===== config.mk =====
export PLATFORM = asap7
export DESIGN_NAME = data_compare8_flat
export DESIGN_NICKNAME = d
export VERILOG_FILES = /design/src/rtl/data_compare8_if.sv /design/src/rtl/data_compare8.sv /design/src/flat_wrapper.sv
export SDC_FILE = /design/constraint.sdc
export NUM_CORES = 1
export LEC_CHECK = 0
export BUFFER_PORTS_ARGS = -buffer_cell BUFx2_ASAP7_75t_R
export CAP_MARGIN = 5
export CORE_AREA = 1 1 5.1 5.3
export CORNER = WC
export CTS_CLUSTER_SIZE = 28
export DETAILED_ROUTE_END_ITERATION = 8
export DIE_AREA = 0 0 6.1 6.3
export HOLD_SLACK_MARGIN = 3.0
export PLACE_DENSITY_LB_ADDON = 0.2
export RECOVER_POWER = 50
export SLEW_MARGIN = 20
export SYNTH_ARGS = -nofsm -noshare
export SYNTH_HDL_FRONTEND = slang
export SYNTH_SLANG_ARGS = --single-unit

===== constraint.sdc =====
# times in ps, capacitances in fF
create_clock -name iClk -period 305 [get_ports iClk]
set_input_delay 30.5 -clock iClk [delete_from_list [all_inputs] [get_ports iClk]]
set_output_delay 30.5 -clock iClk [all_outputs]
set_load 1 [all_outputs]

===== src/rtl/data_compare8_if.sv =====
// Operand/result bundle for the data_compare8 registered magnitude comparator.
// The master drives the two operands, and the slave returns the one-hot result.
interface data_compare8_if #(
   parameter int WIDTH = 8
);
   logic [WIDTH-1:0] iData_a;
   logic [WIDTH-1:0] iData_b;
   logic [2:0]       oData;

   modport master (
      output iData_a,
      output iData_b,
      input  oData
   );

   modport slave (
      input  iData_a,
      input  iData_b,
      output oData
   );
endinterface


===== src/rtl/data_compare8.sv =====
// Registered magnitude comparator built from MSB-first cascaded 4-bit slices (74x85 style).
// Define DATA_COMPARE_SIGNED_EN for a two's-complement compare; unsigned when undefined.
module data_compare8 #(
   parameter int WIDTH   = 8,
   parameter int SLICE_W = 4
) (
   input  logic          iClk,
   input  logic          iRst_n,
   data_compare8_if.slave bus
);
   localparam int SLICES = WIDTH / SLICE_W;

`ifdef DATA_COMPARE_SIGNED_EN
   localparam bit SIGNED_EN = 1'b1;
`else
   localparam bit SIGNED_EN = 1'b0;
`endif

   if ((SLICE_W != 4) || (WIDTH < 4) || ((WIDTH % 4) != 0)) begin : gParamCheck
      $error("data_compare8: WIDTH must be a multiple of 4 (min 4) and SLICE_W must be 4");
   end

   logic [SLICES-1:0] sliceGt;
   logic [SLICES-1:0] sliceEq;
   logic [SLICES-1:0] sliceLt;

   genvar gi;
   generate
      for (gi = 0; gi < SLICES; gi++) begin : gSlice
         // Flipping the sign bit of both operands maps two's complement onto unsigned order.
         localparam logic [3:0] FLIP =
            (SIGNED_EN && (gi == SLICES - 1)) ? 4'b1000 : 4'b0000;

         logic [3:0] nibA;
         logic [3:0] nibB;

         assign nibA        = bus.iData_a[gi*4 +: 4] ^ FLIP;
         assign nibB        = bus.iData_b[gi*4 +: 4] ^ FLIP;
         assign sliceGt[gi] = (nibA > nibB);
         assign sliceEq[gi] = (nibA == nibB);
         assign sliceLt[gi] = (nibA < nibB);
      end
   endgenerate

   logic       gtAcc;
   logic       eqAcc;
   logic       ltAcc;
   logic [2:0] resultNext;
   logic [2:0] resultReg;

   // Walk from the MSB slice down; only a slice below an all-equal prefix may decide.
   always_comb begin
      gtAcc = sliceGt[SLICES-1];
      eqAcc = sliceEq[SLICES-1];
      ltAcc = sliceLt[SLICES-1];
      for (int i = SLICES - 2; i >= 0; i--) begin
         gtAcc = gtAcc | (eqAcc & sliceGt[i]);
         ltAcc = ltAcc | (eqAcc & sliceLt[i]);
         eqAcc = eqAcc & sliceEq[i];
      end
      resultNext = {gtAcc, eqAcc, ltAcc};
   end

   always_ff @(posedge iClk or negedge iRst_n) begin
      if (!iRst_n) begin
         resultReg <= 3'b000;
      end else begin
         resultReg <= resultNext;
      end
   end

   assign bus.oData = resultReg;
endmodule


===== src/flat_wrapper.sv =====
// flat-port wrapper written by rule: the top's interface ports become plain ports
module data_compare8_flat 
#(
   parameter int WIDTH   = 8,
   parameter int SLICE_W = 4
)
  (iClk, iRst_n, bus_iData_a, bus_iData_b, bus_oData);
  data_compare8_if #(.WIDTH(WIDTH)) bus_i ();
  input  logic iClk;
  input  logic iRst_n;
  input wire logic [$bits(bus_i.iData_a)-1:0] bus_iData_a;
  input wire logic [$bits(bus_i.iData_b)-1:0] bus_iData_b;
  output wire logic [$bits(bus_i.oData)-1:0] bus_oData;
  assign bus_i.iData_a = bus_iData_a;
  assign bus_i.iData_b = bus_iData_b;
  assign bus_oData = bus_i.oData;
  data_compare8 #(.WIDTH(WIDTH), .SLICE_W(SLICE_W)) u_core (.iClk(iClk), .iRst_n(iRst_n), .bus(bus_i));
endmodule

Yosys cells after proc, flatten, opt, wreduce, memory -nomap -nowiden
Cells that the tools add are included.

operators by class
  add/subtract/negate cells = 0
  multiply operators = 0
  div/mod/pow operators = 0
  magnitude comparators = 4
  equal/unequal tests = 2
  shift operators = 0
  multiplexer cells = 0
  bitwise operators = 5
  reduce and logical (&&, ||, !) cells = 0

operator list
  operator       number
  $eq A4 B4 Y1   2
  $gt A4 B4 Y1   2
  $lt A4 B4 Y1   2
  $and A1 B1 Y1  3
  $or A1 B1 Y1   2

word-level totals
  register bits after elaboration = 3
  latch bits = 0
  bits in writable memories = 0
  ROM bits = 0
  input port bits = 18
  output and inout port bits = 3
  logic and storage cells = 12
  memories = 0

Logic depth before layout (Yosys ltp)
Gate-level depths: netlist of the first run.

  depth after elaboration = 3
  mapped depth = 5
  gate-level depth less buffers = 5

Worst setup path after synthesis of the first run
Ideal clock, no wire load.

  path kind = input to register
  start point = input port bus_iData_a[0]
  end point = register u_core.resultReg[2] (netlist: u_core.bus.oData[2])
  setup time = 39.3 ps
  arrival = 169.7 ps
  required time = 265.7 ps
  path slack = 96.0 ps
  stages = 5
  path buffers = 0
  cell sequence = INVx1 > AND2x2 > MAJx2 > OA21x2 > OAI22x1

on the way
  longest elaborated chain between the ends = 3

ends and longest elaborated chain
  item                  RTL line             RTL
  from (decl)           flat_wrapper.sv:11   input wire logic [$bits(bus_i.iData_a)-1:0] bus_iData_a;
  $gt A4 B4 Y1          data_compare8.sv:39  assign sliceGt[gi] = (nibA > nibB);
  $and A1 B1 Y1         data_compare8.sv:57  gtAcc = gtAcc | (eqAcc & sliceGt[i]);
  $or A1 B1 Y1          data_compare8.sv:57
  via u_core.gtAcc      data_compare8.sv:45  logic gtAcc;
  to (signal assigned)  data_compare8.sv:68  resultReg <= resultNext;
  to (decl)             data_compare8.sv:49  logic [2:0] resultReg;

The timed path passes the listed nets, and every way through them passes these cells.

Worst setup path in the final report of the first run
  start point = register u_core.resultReg[1] (netlist: u_core.bus.oData[1])
  end point = output port bus_oData[1]

RTL lines
  item       RTL line            RTL
  to (decl)  flat_wrapper.sv:13  output wire logic [$bits(bus_i.oData)-1:0] bus_oData;

No word-level cell between the ends.

==> results of run 1 <==
[power groups by stage]
stage / Combinational, mW / Sequential (mW) / Clock (mW)
finish: 0.0163 / 0.00820 / 0.0148
global placement: 0.0164 / 0.00833 / 0
global route: 0.0172 / 0.00823 / 0.0160
CTS: 0.0168 / 0.00820 / 0.0150
detailed placement: 0.0164 / 0.00831 / 0
floorplan: 0.0109 / 0.00829 / 0
[placed cells by master, fill, tap and decap left out, drive strengths merged]
cell       synthesis  layout
NOR3               1       1
DFFASRHQN          3       3
MAJ                4       4
OA21               2       2
XNOR2              6       6
INV               11      11
BUF                0      26
NAND2              6       6
XOR2               1       1
NOR2               2       2
OAI22              1       1
AO21               1       1
OR4                1       1
TIEHI              1       3
AND2               2       2
[through the flow]
| stage | total power, mW | setup slack [ps] |
|---|---|---|
| after floorplan | 0.01920 | 95.98 |
| after detailed placement | 0.02474 | 65.01 |
| after global placement | 0.02471 | 66.25 |
| final | 0.03920 | 96.45 |
| after global routing | 0.04136 | 86.15 |
| after CTS | 0.04003 | 93.86 |
[area by class of cell]
class	count	area [µm²]	share of cell area, %
timing repair buffer	22	1.604	20.48
clock buffer	4	0.2916	3.724
tie	3	0.1312	1.676
multi-input combinational	27	3.310	42.27
sequential	3	1.137	14.53
inverter	11	0.4811	6.145
tap	30	0.8748	11.17
[layer usage]
metal | GRT usage (%) | share of wire, % | up-vias
M4 | 3.555 | 18 | 13
M7 | 0 | 0 | -
M6 | 0 | 0 | 0
M1 | - | - | 174
M3 | 4.801 | 36 | 24
M2 | 3.700 | 25 | 180
M5 | 4.026 | 20 | 0
[worst max path at each step]
stage               slack [ps]  depth (start not counted)                  end
floorplan                   96                          5  u_core.bus.oData[2]
global placement            66                          6  u_core.bus.oData[2]
detailed placement          65                          5  u_core.bus.oData[1]
CTS                         94                          2         bus_oData[1]
global route                86                          2         bus_oData[1]
finish                      96                          2         bus_oData[1]
[logic make-up (layout without fill, tap and decap cells)]
family                   after synthesis  in the layout
AO/OA/AOI/OAI                          4              4
adder cells (fa/ha/maj)                4              4
XOR/XNOR                               7              7
flip-flops                             3              3
other                                  1              3
buffers and inverters                 11             37
AND/OR/NAND/NOR                       12             12
[worst min-delay path, stage by stage]
cell,delay (ps)
BUFx2,19
BUFx2,23
BUFx2,28
==> impl_metrics.tcl, run 1 <==
set metrics [dict create \
    synth_comb_area_leader "simple AND/OR/NAND/NOR gates" \
    dr_wl_m4_um 14 \
    clkSinkCount 3 \
    grt_pass1_wl_um 143 \
    syn_area_um2 5.030 \
    finalCritPeriodShare_pct 68.38 \
    cts_setup_buffers 0 \
    cp-startpoint "u_core.bus.oData[1]" \
    worstMarginPinSlew_ps 54.26 \
    status "complete, no violations" \
    combPwrFrac_pct 41.5 \
    n_fill_cell 103 \
    p_sw_share_pct 29.98 \
    place_area_um2 7.450 \
    start_util_pct 30.67 \
    drive_gt1_share_pct 57.14 \
    slew_headroom_pct 83.04 \
    fp-row-count 15 \
    cpPeakStageDelay_ps 83 \
    cts_root_buf "BUFx2" \
    setup_viol 0 \
    viasPerCell 3.910 \
    crit_path_start_kind "flop" \
    cts_buffer_depth 2 \
    synthArstFlopShare_pct 100.0 \
    syn_avg_cell_area_um2 0.1198 \
    synthTopCellsByCount "11 x INVx1, 4 x MAJx2, 4 x NAND2x1, 4 x XNOR2x2, 3 x DFFASRHQNx1" \
    drc 0 \
    grt-ovfl-total 0 \
    stdcell_count 100 \
    clkPwrFrac_pct 37.6 \
    via_count 391 \
    grt_pass1_vias 482 \
    ant_nets 0 \
    yosysMostFrequentCell "INVx1" \
    drv_cap 0 \
    port_buffers 20 \
    holdBufCountCts 2 \
    ys_warn_count 1 \
    cts_resized 0 \
    worstPathCellList "INVx1 > BUFx2" \
    placedCellCount 94 \
    p_switching_mw 0.01175 \
    fmax_ghz 4.795 \
    synth_top_area_cell "DFFASRHQNx1" \
    drv_slew 0 \
    worstSetupEndpointType "output port" \
    dieArea_um2 38.43 \
    wl_m2_um 19 \
    n_antenna_cell 0 \
    synth-seq-cells 3 \
    synthAdderAreaFrac_pct 10.43 \
    min_period_ps 208.6 \
    wl_m3_um 27 \
    fin_hold_ws_ps 15.89 \
    grt_max_degree 4 \
    routedWlPerCell_um 0.7600 \
    cp_max_fo 1 \
    cts_buffers 3 \
    power_density_mw_per_mm2 5007 \
    largest_reg_flops 3 \
    gp_congestion 0.4573 \
    synth_compound_area_share_pct 8.696 \
    clkTransAtPathRegs_ps 14 \
    hold_path_class "primary input to asynchronous set/reset pin" \
    leakagePower_nw 69.47 \
    synth-simple-area-share_pct 24.93 \
    dr.pass1.iters 2 \
    p_int_mw 0.02738 \
    wirelength_um 76 \
    power.share.sequential_pct 20.9 \
    area_delta_synth_final_pct 55.66 \
    slowest_stage "DFFASRHQNx1" \
    setup_tns_ps 0 \
    drtIter0Drc 2 \
    crit_family "flip-flops" \
    design_area_um2 7.829 \
    critPathBufInv 2 \
    track_usage_pct 3.138 \
    worstPathArrival_ps 178 \
    die_h_um 6.300 \
    synth_top_area_share_pct 22.61 \
    rsz0062_at_grt "no" \
    fin_nets 89 \
    crit_type "flop to output port" \
    cts_tree "done" \
    crit_required_ps 275 \
    fp.dieW_um 6.100 \
    synthFlopType "DFFASRHQNx1" \
    cts.htree.levels 1 \
    syn-instance-count 42 \
    synth.area.top_cells "DFFASRHQNx1 23%, XNOR2x2 13%, MAJx2 10%" \
    hold_viol 0 \
    synth_xor_area_share_pct 22.90 \
    ios 21 \
    ir_drop_mv 1.339 \
    utilization_pct 47.73 \
    synth_seq_area_share_pct 22.61 \
    dp_hpwl_um 74.10 \
    core_area_um2 16.40 \
    ys_types 16 \
]
Power figures use the tool's default switching activity.
==> run 2, diff against run 1 <==
- ABC_AREA: default -> 1
- CORE_AREA: 1 1 5.1 5.3 -> default
- CORE_UTILIZATION: default -> 35
- DIE_AREA: 0 0 6.1 6.3 -> default
- clock period: 305 -> 215 ps (I/O delays scaled with it)
==> run 2 against run 1 <==
Clock power is 41% higher. Area after synthesis up 36%. Sequential share of layout area shrank 3.6 points. Worst hold slack worse by 8.1 ps. Sequential power grew 44%. Die area up 7.1%. Core utilization rose by 7.3 points. Flip-flop and latch count is the same. Cell area up 33%. Via count is 37% higher. Global-route usage is 0.54 points higher. Synthesized cell count is 50% higher.
==> impl_metrics.tcl, run 2 <==
set metrics [dict create \
    power_density_mw_per_mm2 6137 \
    largest_reg_flops 3 \
    holdBufCountCts 2 \
    fin_nets 118 \
    synth_xor_area_share_pct 17.31 \
    ir_drop_mv 2.108 \
    n_fill_cell 131 \
    synth_top_area_cell "NAND2x1" \
    synthFlopType "DFFASRHQNx1" \
    cts_setup_buffers 0 \
    dp_hpwl_um 99.30 \
    cts_tree "done" \
    clkSinkCount 3 \
    wirelength_um 100 \
    area_delta_synth_final_pct 52.36 \
    drv_cap 0 \
    drc 0 \
    cts.htree.levels 1 \
    gp_congestion 0.4573 \
    wl_m2_um 28 \
    viasPerCell 4.076 \
    core_area_um2 18.90 \
    start_util_pct 36.11 \
    track_usage_pct 3.675 \
    placedCellCount 125 \
    dieArea_um2 41.15 \
    syn-instance-count 63 \
    synth-seq-cells 3 \
    drv_slew 0 \
    dr_wl_m4_um 10 \
    grt_pass1_vias 609 \
    slew_headroom_pct 84.66 \
    final_common_cell "BUFx2" \
    synth_top_area_share_pct 16.67 \
    fp-row-count 16 \
    wl_m3_um 47 \
    grt_max_degree 5 \
    leakagePower_nw 92.41 \
    stdcell_count 131 \
    worstMarginPinSlew_ps 49.07 \
    synth-simple-area-share_pct 38.68 \
    synth.area.top_cells "NAND2x1 17%, DFFASRHQNx1 17%, NOR2x1 14%" \
    crit_type "flop to output port" \
    synth_compound_area_share_pct 17.09 \
    ys_types 14 \
    clkTransAtPathRegs_ps 14 \
    fmax_ghz 5.012 \
    worstPathArrival_ps 178 \
    synth_comb_area_leader "simple AND/OR/NAND/NOR gates" \
    routedWlPerCell_um 0.7634 \
    hold_path_class "primary input to asynchronous set/reset pin" \
    die_h_um 6.415 \
    ios 21 \
    grt_pass1_wl_um 193 \
    setup_viol 0 \
    place_area_um2 9.958 \
    drtIter0Drc 0 \
    design_area_um2 10.40 \
    yosysMostFrequentCell "INVx1" \
    status "complete, no violations" \
    min_period_ps 199.5 \
    synth_seq_area_share_pct 16.67 \
    via_count 534 \
    crit_required_ps 194 \
    cts_buffer_depth 2 \
    ant_nets 0 \
    drive_gt1_share_pct 39.39 \
    rsz0062_at_grt "no" \
    ys_warn_count 1 \
    synthArstFlopShare_pct 100.0 \
    fin_hold_ws_ps 7.750 \
    synthAdderAreaFrac_pct 0 \
    grt-ovfl-total 0 \
    cts_root_buf "BUFx2" \
    worstSetupEndpointType "output port" \
    syn_area_um2 6.823 \
    cts_resized 0 \
    hold_viol 0 \
    synthTopCellsByCount "15 x INVx1, 13 x NAND2x1, 11 x NOR2x1" \
    finalCritPeriodShare_pct 92.80 \
    cts_buffers 3 \
    dr.pass1.iters 1 \
    layout_common_cells "29 x BUFx2, 15 x INVx1, 13 x NAND2x1" \
    cp_max_fo 1 \
    crit_path_start_kind "flop" \
    n_antenna_cell 0 \
    fp.dieW_um 6.415 \
    port_buffers 20 \
    syn_avg_cell_area_um2 0.1083 \
]
run 2: cell count changes after synthesis, moves of 2 or more:
cell	delta
INVx1	+4
XOR2x1	+3
MAJx2	-4
NOR2x1	+9
NAND2x2	-2
XNOR2x2	-2
AND2x2	-2
OA21x2	-2
NAND2x1	+9
AOI21x1	+6
OAI21x1	+4
run 2: how the worst max path moves through the flow:
stage,from,to,slack (ps),cells past startpoint
6_report,u_core.bus.oData[0],bus_oData[0],15,2
3_3_place_gp,bus_iData_b[7],u_core.bus.oData[2],-11,6
3_5_place_dp,bus_iData_b[4],u_core.bus.oData[2],-13,8
5_1_grt,u_core.bus.oData[2],bus_oData[2],8,2
2_1_floorplan,bus_iData_b[4],u_core.bus.oData[2],20,7
4_1_cts,u_core.bus.oData[0],bus_oData[0],12,2
run 2: critical path, stage by stage (launching register included):
cell	delay [ps]
DFFASRHQNx1	83
INVx1	17
BUFx2	28
run 2: area by class of cell:
cell class	count	area (µm²)	area share (%)
multi-input cells	44	4.986	47.97
flip-flops and latches	3	1.137	10.94
inverters	15	0.6561	6.311
tie cells	3	0.1312	1.262
clock buffers	4	0.2916	2.805
repair buffers	30	2.260	21.74
well taps	32	0.9331	8.976
run 2: metal layers:
layer	part of all wire (%)	global-route usage, %	vias to the layer above
M7	0	0	-
M6	0	0	0
M5	13	3.416	0
M4	10	2.424	17
M3	47	6.790	26
M2	28	5.748	244
M1	-	-	247
run 2: where the power goes:
part	total (mW)	internal (mW)	switching, mW	leakage [nW]
Sequential	0.0118	0.0114	0.000348	6.80
Clock	0.0208	0.0144	0.00633	3.77
Combinational	0.0313	0.0152	0.0160	81.8
Total	0.0638	0.0410	0.0227	92.4
run 2: cell families after synthesis:
kind of cell | count (synthesis)
and+or+nand+nor | 27
buffers and inverters | 15
AOI/OAI and AO/OA | 10
other | 1
xor gates and xnor gates | 7
DFF | 3
run 2: metrics by stage:
| stage | power, mW | utilization, % | TNS (ps) | setup slack [ps] |
|---|---|---|---|---|
| after global routing | 0.06746 | 55.02 | 0 | 7.995 |
| after floorplan | 0.03071 | - | 0 | 20.41 |
| after global placement | 0.04278 | 52.70 | -30.55 | -10.62 |
| after CTS | 0.06457 | 55.02 | 0 | 11.92 |
| after detailed placement | 0.04310 | 52.70 | -35.99 | -12.93 |
| final | 0.06380 | 55.02 | 0 | 15.47 |
==> run 3, diff against run 2 <==
- ABC_AREA: 1 -> default
- CORE_AREA: default -> 2 2 6.1 6.3
- CORE_UTILIZATION: 35 -> default
- DIE_AREA: default -> 0 0 8.1 8.3
==> run 3 against run 2 <==
Non-clock buffer count shrank 2. Maximum frequency grew 0.60%. Global-route usage shrank 1.7 points. Combinational power shrank 19%. Via count shrank 22%. Worst hold slack lost 0.11 ps. Sequential share of layout area grew 2.7 points.
==> impl_metrics.tcl, run 3 (synthesis gave the netlist of run 1 again) <==
set metrics [dict create \
    hold_path_class "primary input to asynchronous set/reset pin" \
    n_antenna_cell 0 \
    die_h_um 8.300 \
    busiest_layer "M3" \
    cts_root_buf "BUFx2" \
    clkTransAtPathRegs_ps 14 \
    crit_type "flop to output port" \
    drive_gt1_share_pct 61.84 \
    worstPathArrival_ps 177 \
    cts_buffer_depth 2 \
    setup_ws_ps 16.67 \
    worstMarginPinSlew_ps 46.17 \
    largest_reg_flops 3 \
    dr_wl_m4_um 14 \
    area_delta_synth_final_pct 65.80 \
    drtIter0Drc 0 \
    track_usage_pct 1.984 \
    wl_m2_um 33 \
    grt_max_degree 4 \
    status "complete, no violations" \
    via_count 416 \
    clkSinkCount 3 \
    power_density_mw_per_mm2 6941 \
    utilization_pct 51.53 \
    fp.dieW_um 8.100 \
    grt_pass1_wl_um 165 \
    hold_viol 0 \
    cp_max_fo 1 \
    wirelength_um 101 \
    fin_nets 95 \
    design_area_um2 8.340 \
    routedWlPerCell_um 0.9528 \
    cts_buffers 3 \
    slew_headroom_pct 85.57 \
    drv_slew 0 \
    ios 21 \
    grt-ovfl-total 0 \
    gp_congestion 0.4648 \
    finalCritPeriodShare_pct 92.25 \
    gr-usage-m3_pct 3.157 \
    grt_use_m2_pct 2.798 \
    ir_drop_mv 2.067 \
    grt_pass1_vias 444 \
    worstSetupEndpointType "output port" \
    drc 0 \
    crit_required_ps 194 \
    port_buffers 20 \
    post-place-ws_ps -17.69 \
    place_area_um2 7.902 \
    final_common_cell "BUFx2" \
    cts_resized 0 \
    crit_path_start_kind "flop" \
    drv_cap 0 \
    dp_hpwl_um 100.2 \
    rsz0062_at_grt "no" \
    setup_tns_ps 0 \
    core_area_um2 16.18 \
    fin_hold_ws_ps 7.643 \
    cts_tree "done" \
    stdcell_count 106 \
    start_util_pct 31.08 \
    leakagePower_nw 76.26 \
    ant_nets 0 \
    dieArea_um2 67.23 \
    dr.pass1.iters 1 \
    cts_setup_buffers 0 \
    wl_m3_um 36 \
    viasPerCell 3.925 \
    fmax_ghz 5.042 \
    grt_use_m4_pct 1.980 \
    setup_viol 0 \
    placedCellCount 100 \
    cts.htree.levels 1 \
    fp-row-count 15 \
    min_period_ps 198.3 \
    layout_common_cells "31 x BUFx2, 11 x INVx1, 4 x MAJx2, 4 x NAND2x1, 4 x XNOR2x2" \
    total_power_mw 0.05789 \
    holdBufCountCts 2 \
]
==> run 3: final timing paths <==
path                                        to  slack [ps]                start
hold / removal             u_core.bus.oData[2]           8               iRst_n
min in group iClk          u_core.bus.oData[1]          48       bus_iData_a[0]
setup / recovery                  bus_oData[0]          17  u_core.bus.oData[0]
max in group asynchronous  u_core.bus.oData[0]         191               iRst_n
==> run 3: power by group <==
part,switching [mW],internal (mW)
registers,0.000320,0.0113
logic,0.0107,0.0148
clock network,0.00629,0.0144
total,0.0173,0.0405
==> run 3: area by class of cell <==
type / count / area, µm²
multi-input combinational: 27 / 3.368
tie: 3 / 0.1312
fill: 106 / 7.844
clock buffer: 4 / 0.2916
inverter: 11 / 0.4811
tap: 30 / 0.8748
timing repair buffer: 28 / 2.056
sequential: 3 / 1.137
==> run 3: metal layers <==
| layer | part of all wire, % | up-vias |
|---|---|---|
| M3 | 36 | 23 |
| M5 | 17 | 0 |
| M1 | - | 186 |
| M7 | 0 | - |
| M6 | 0 | 0 |
| M2 | 33 | 193 |
| M4 | 14 | 14 |
==> run 3: critical path, stage by stage, from the launching register on <==
cell and delay, ps:
DFFASRHQNx1 83, INVx1 17, BUFx2 28
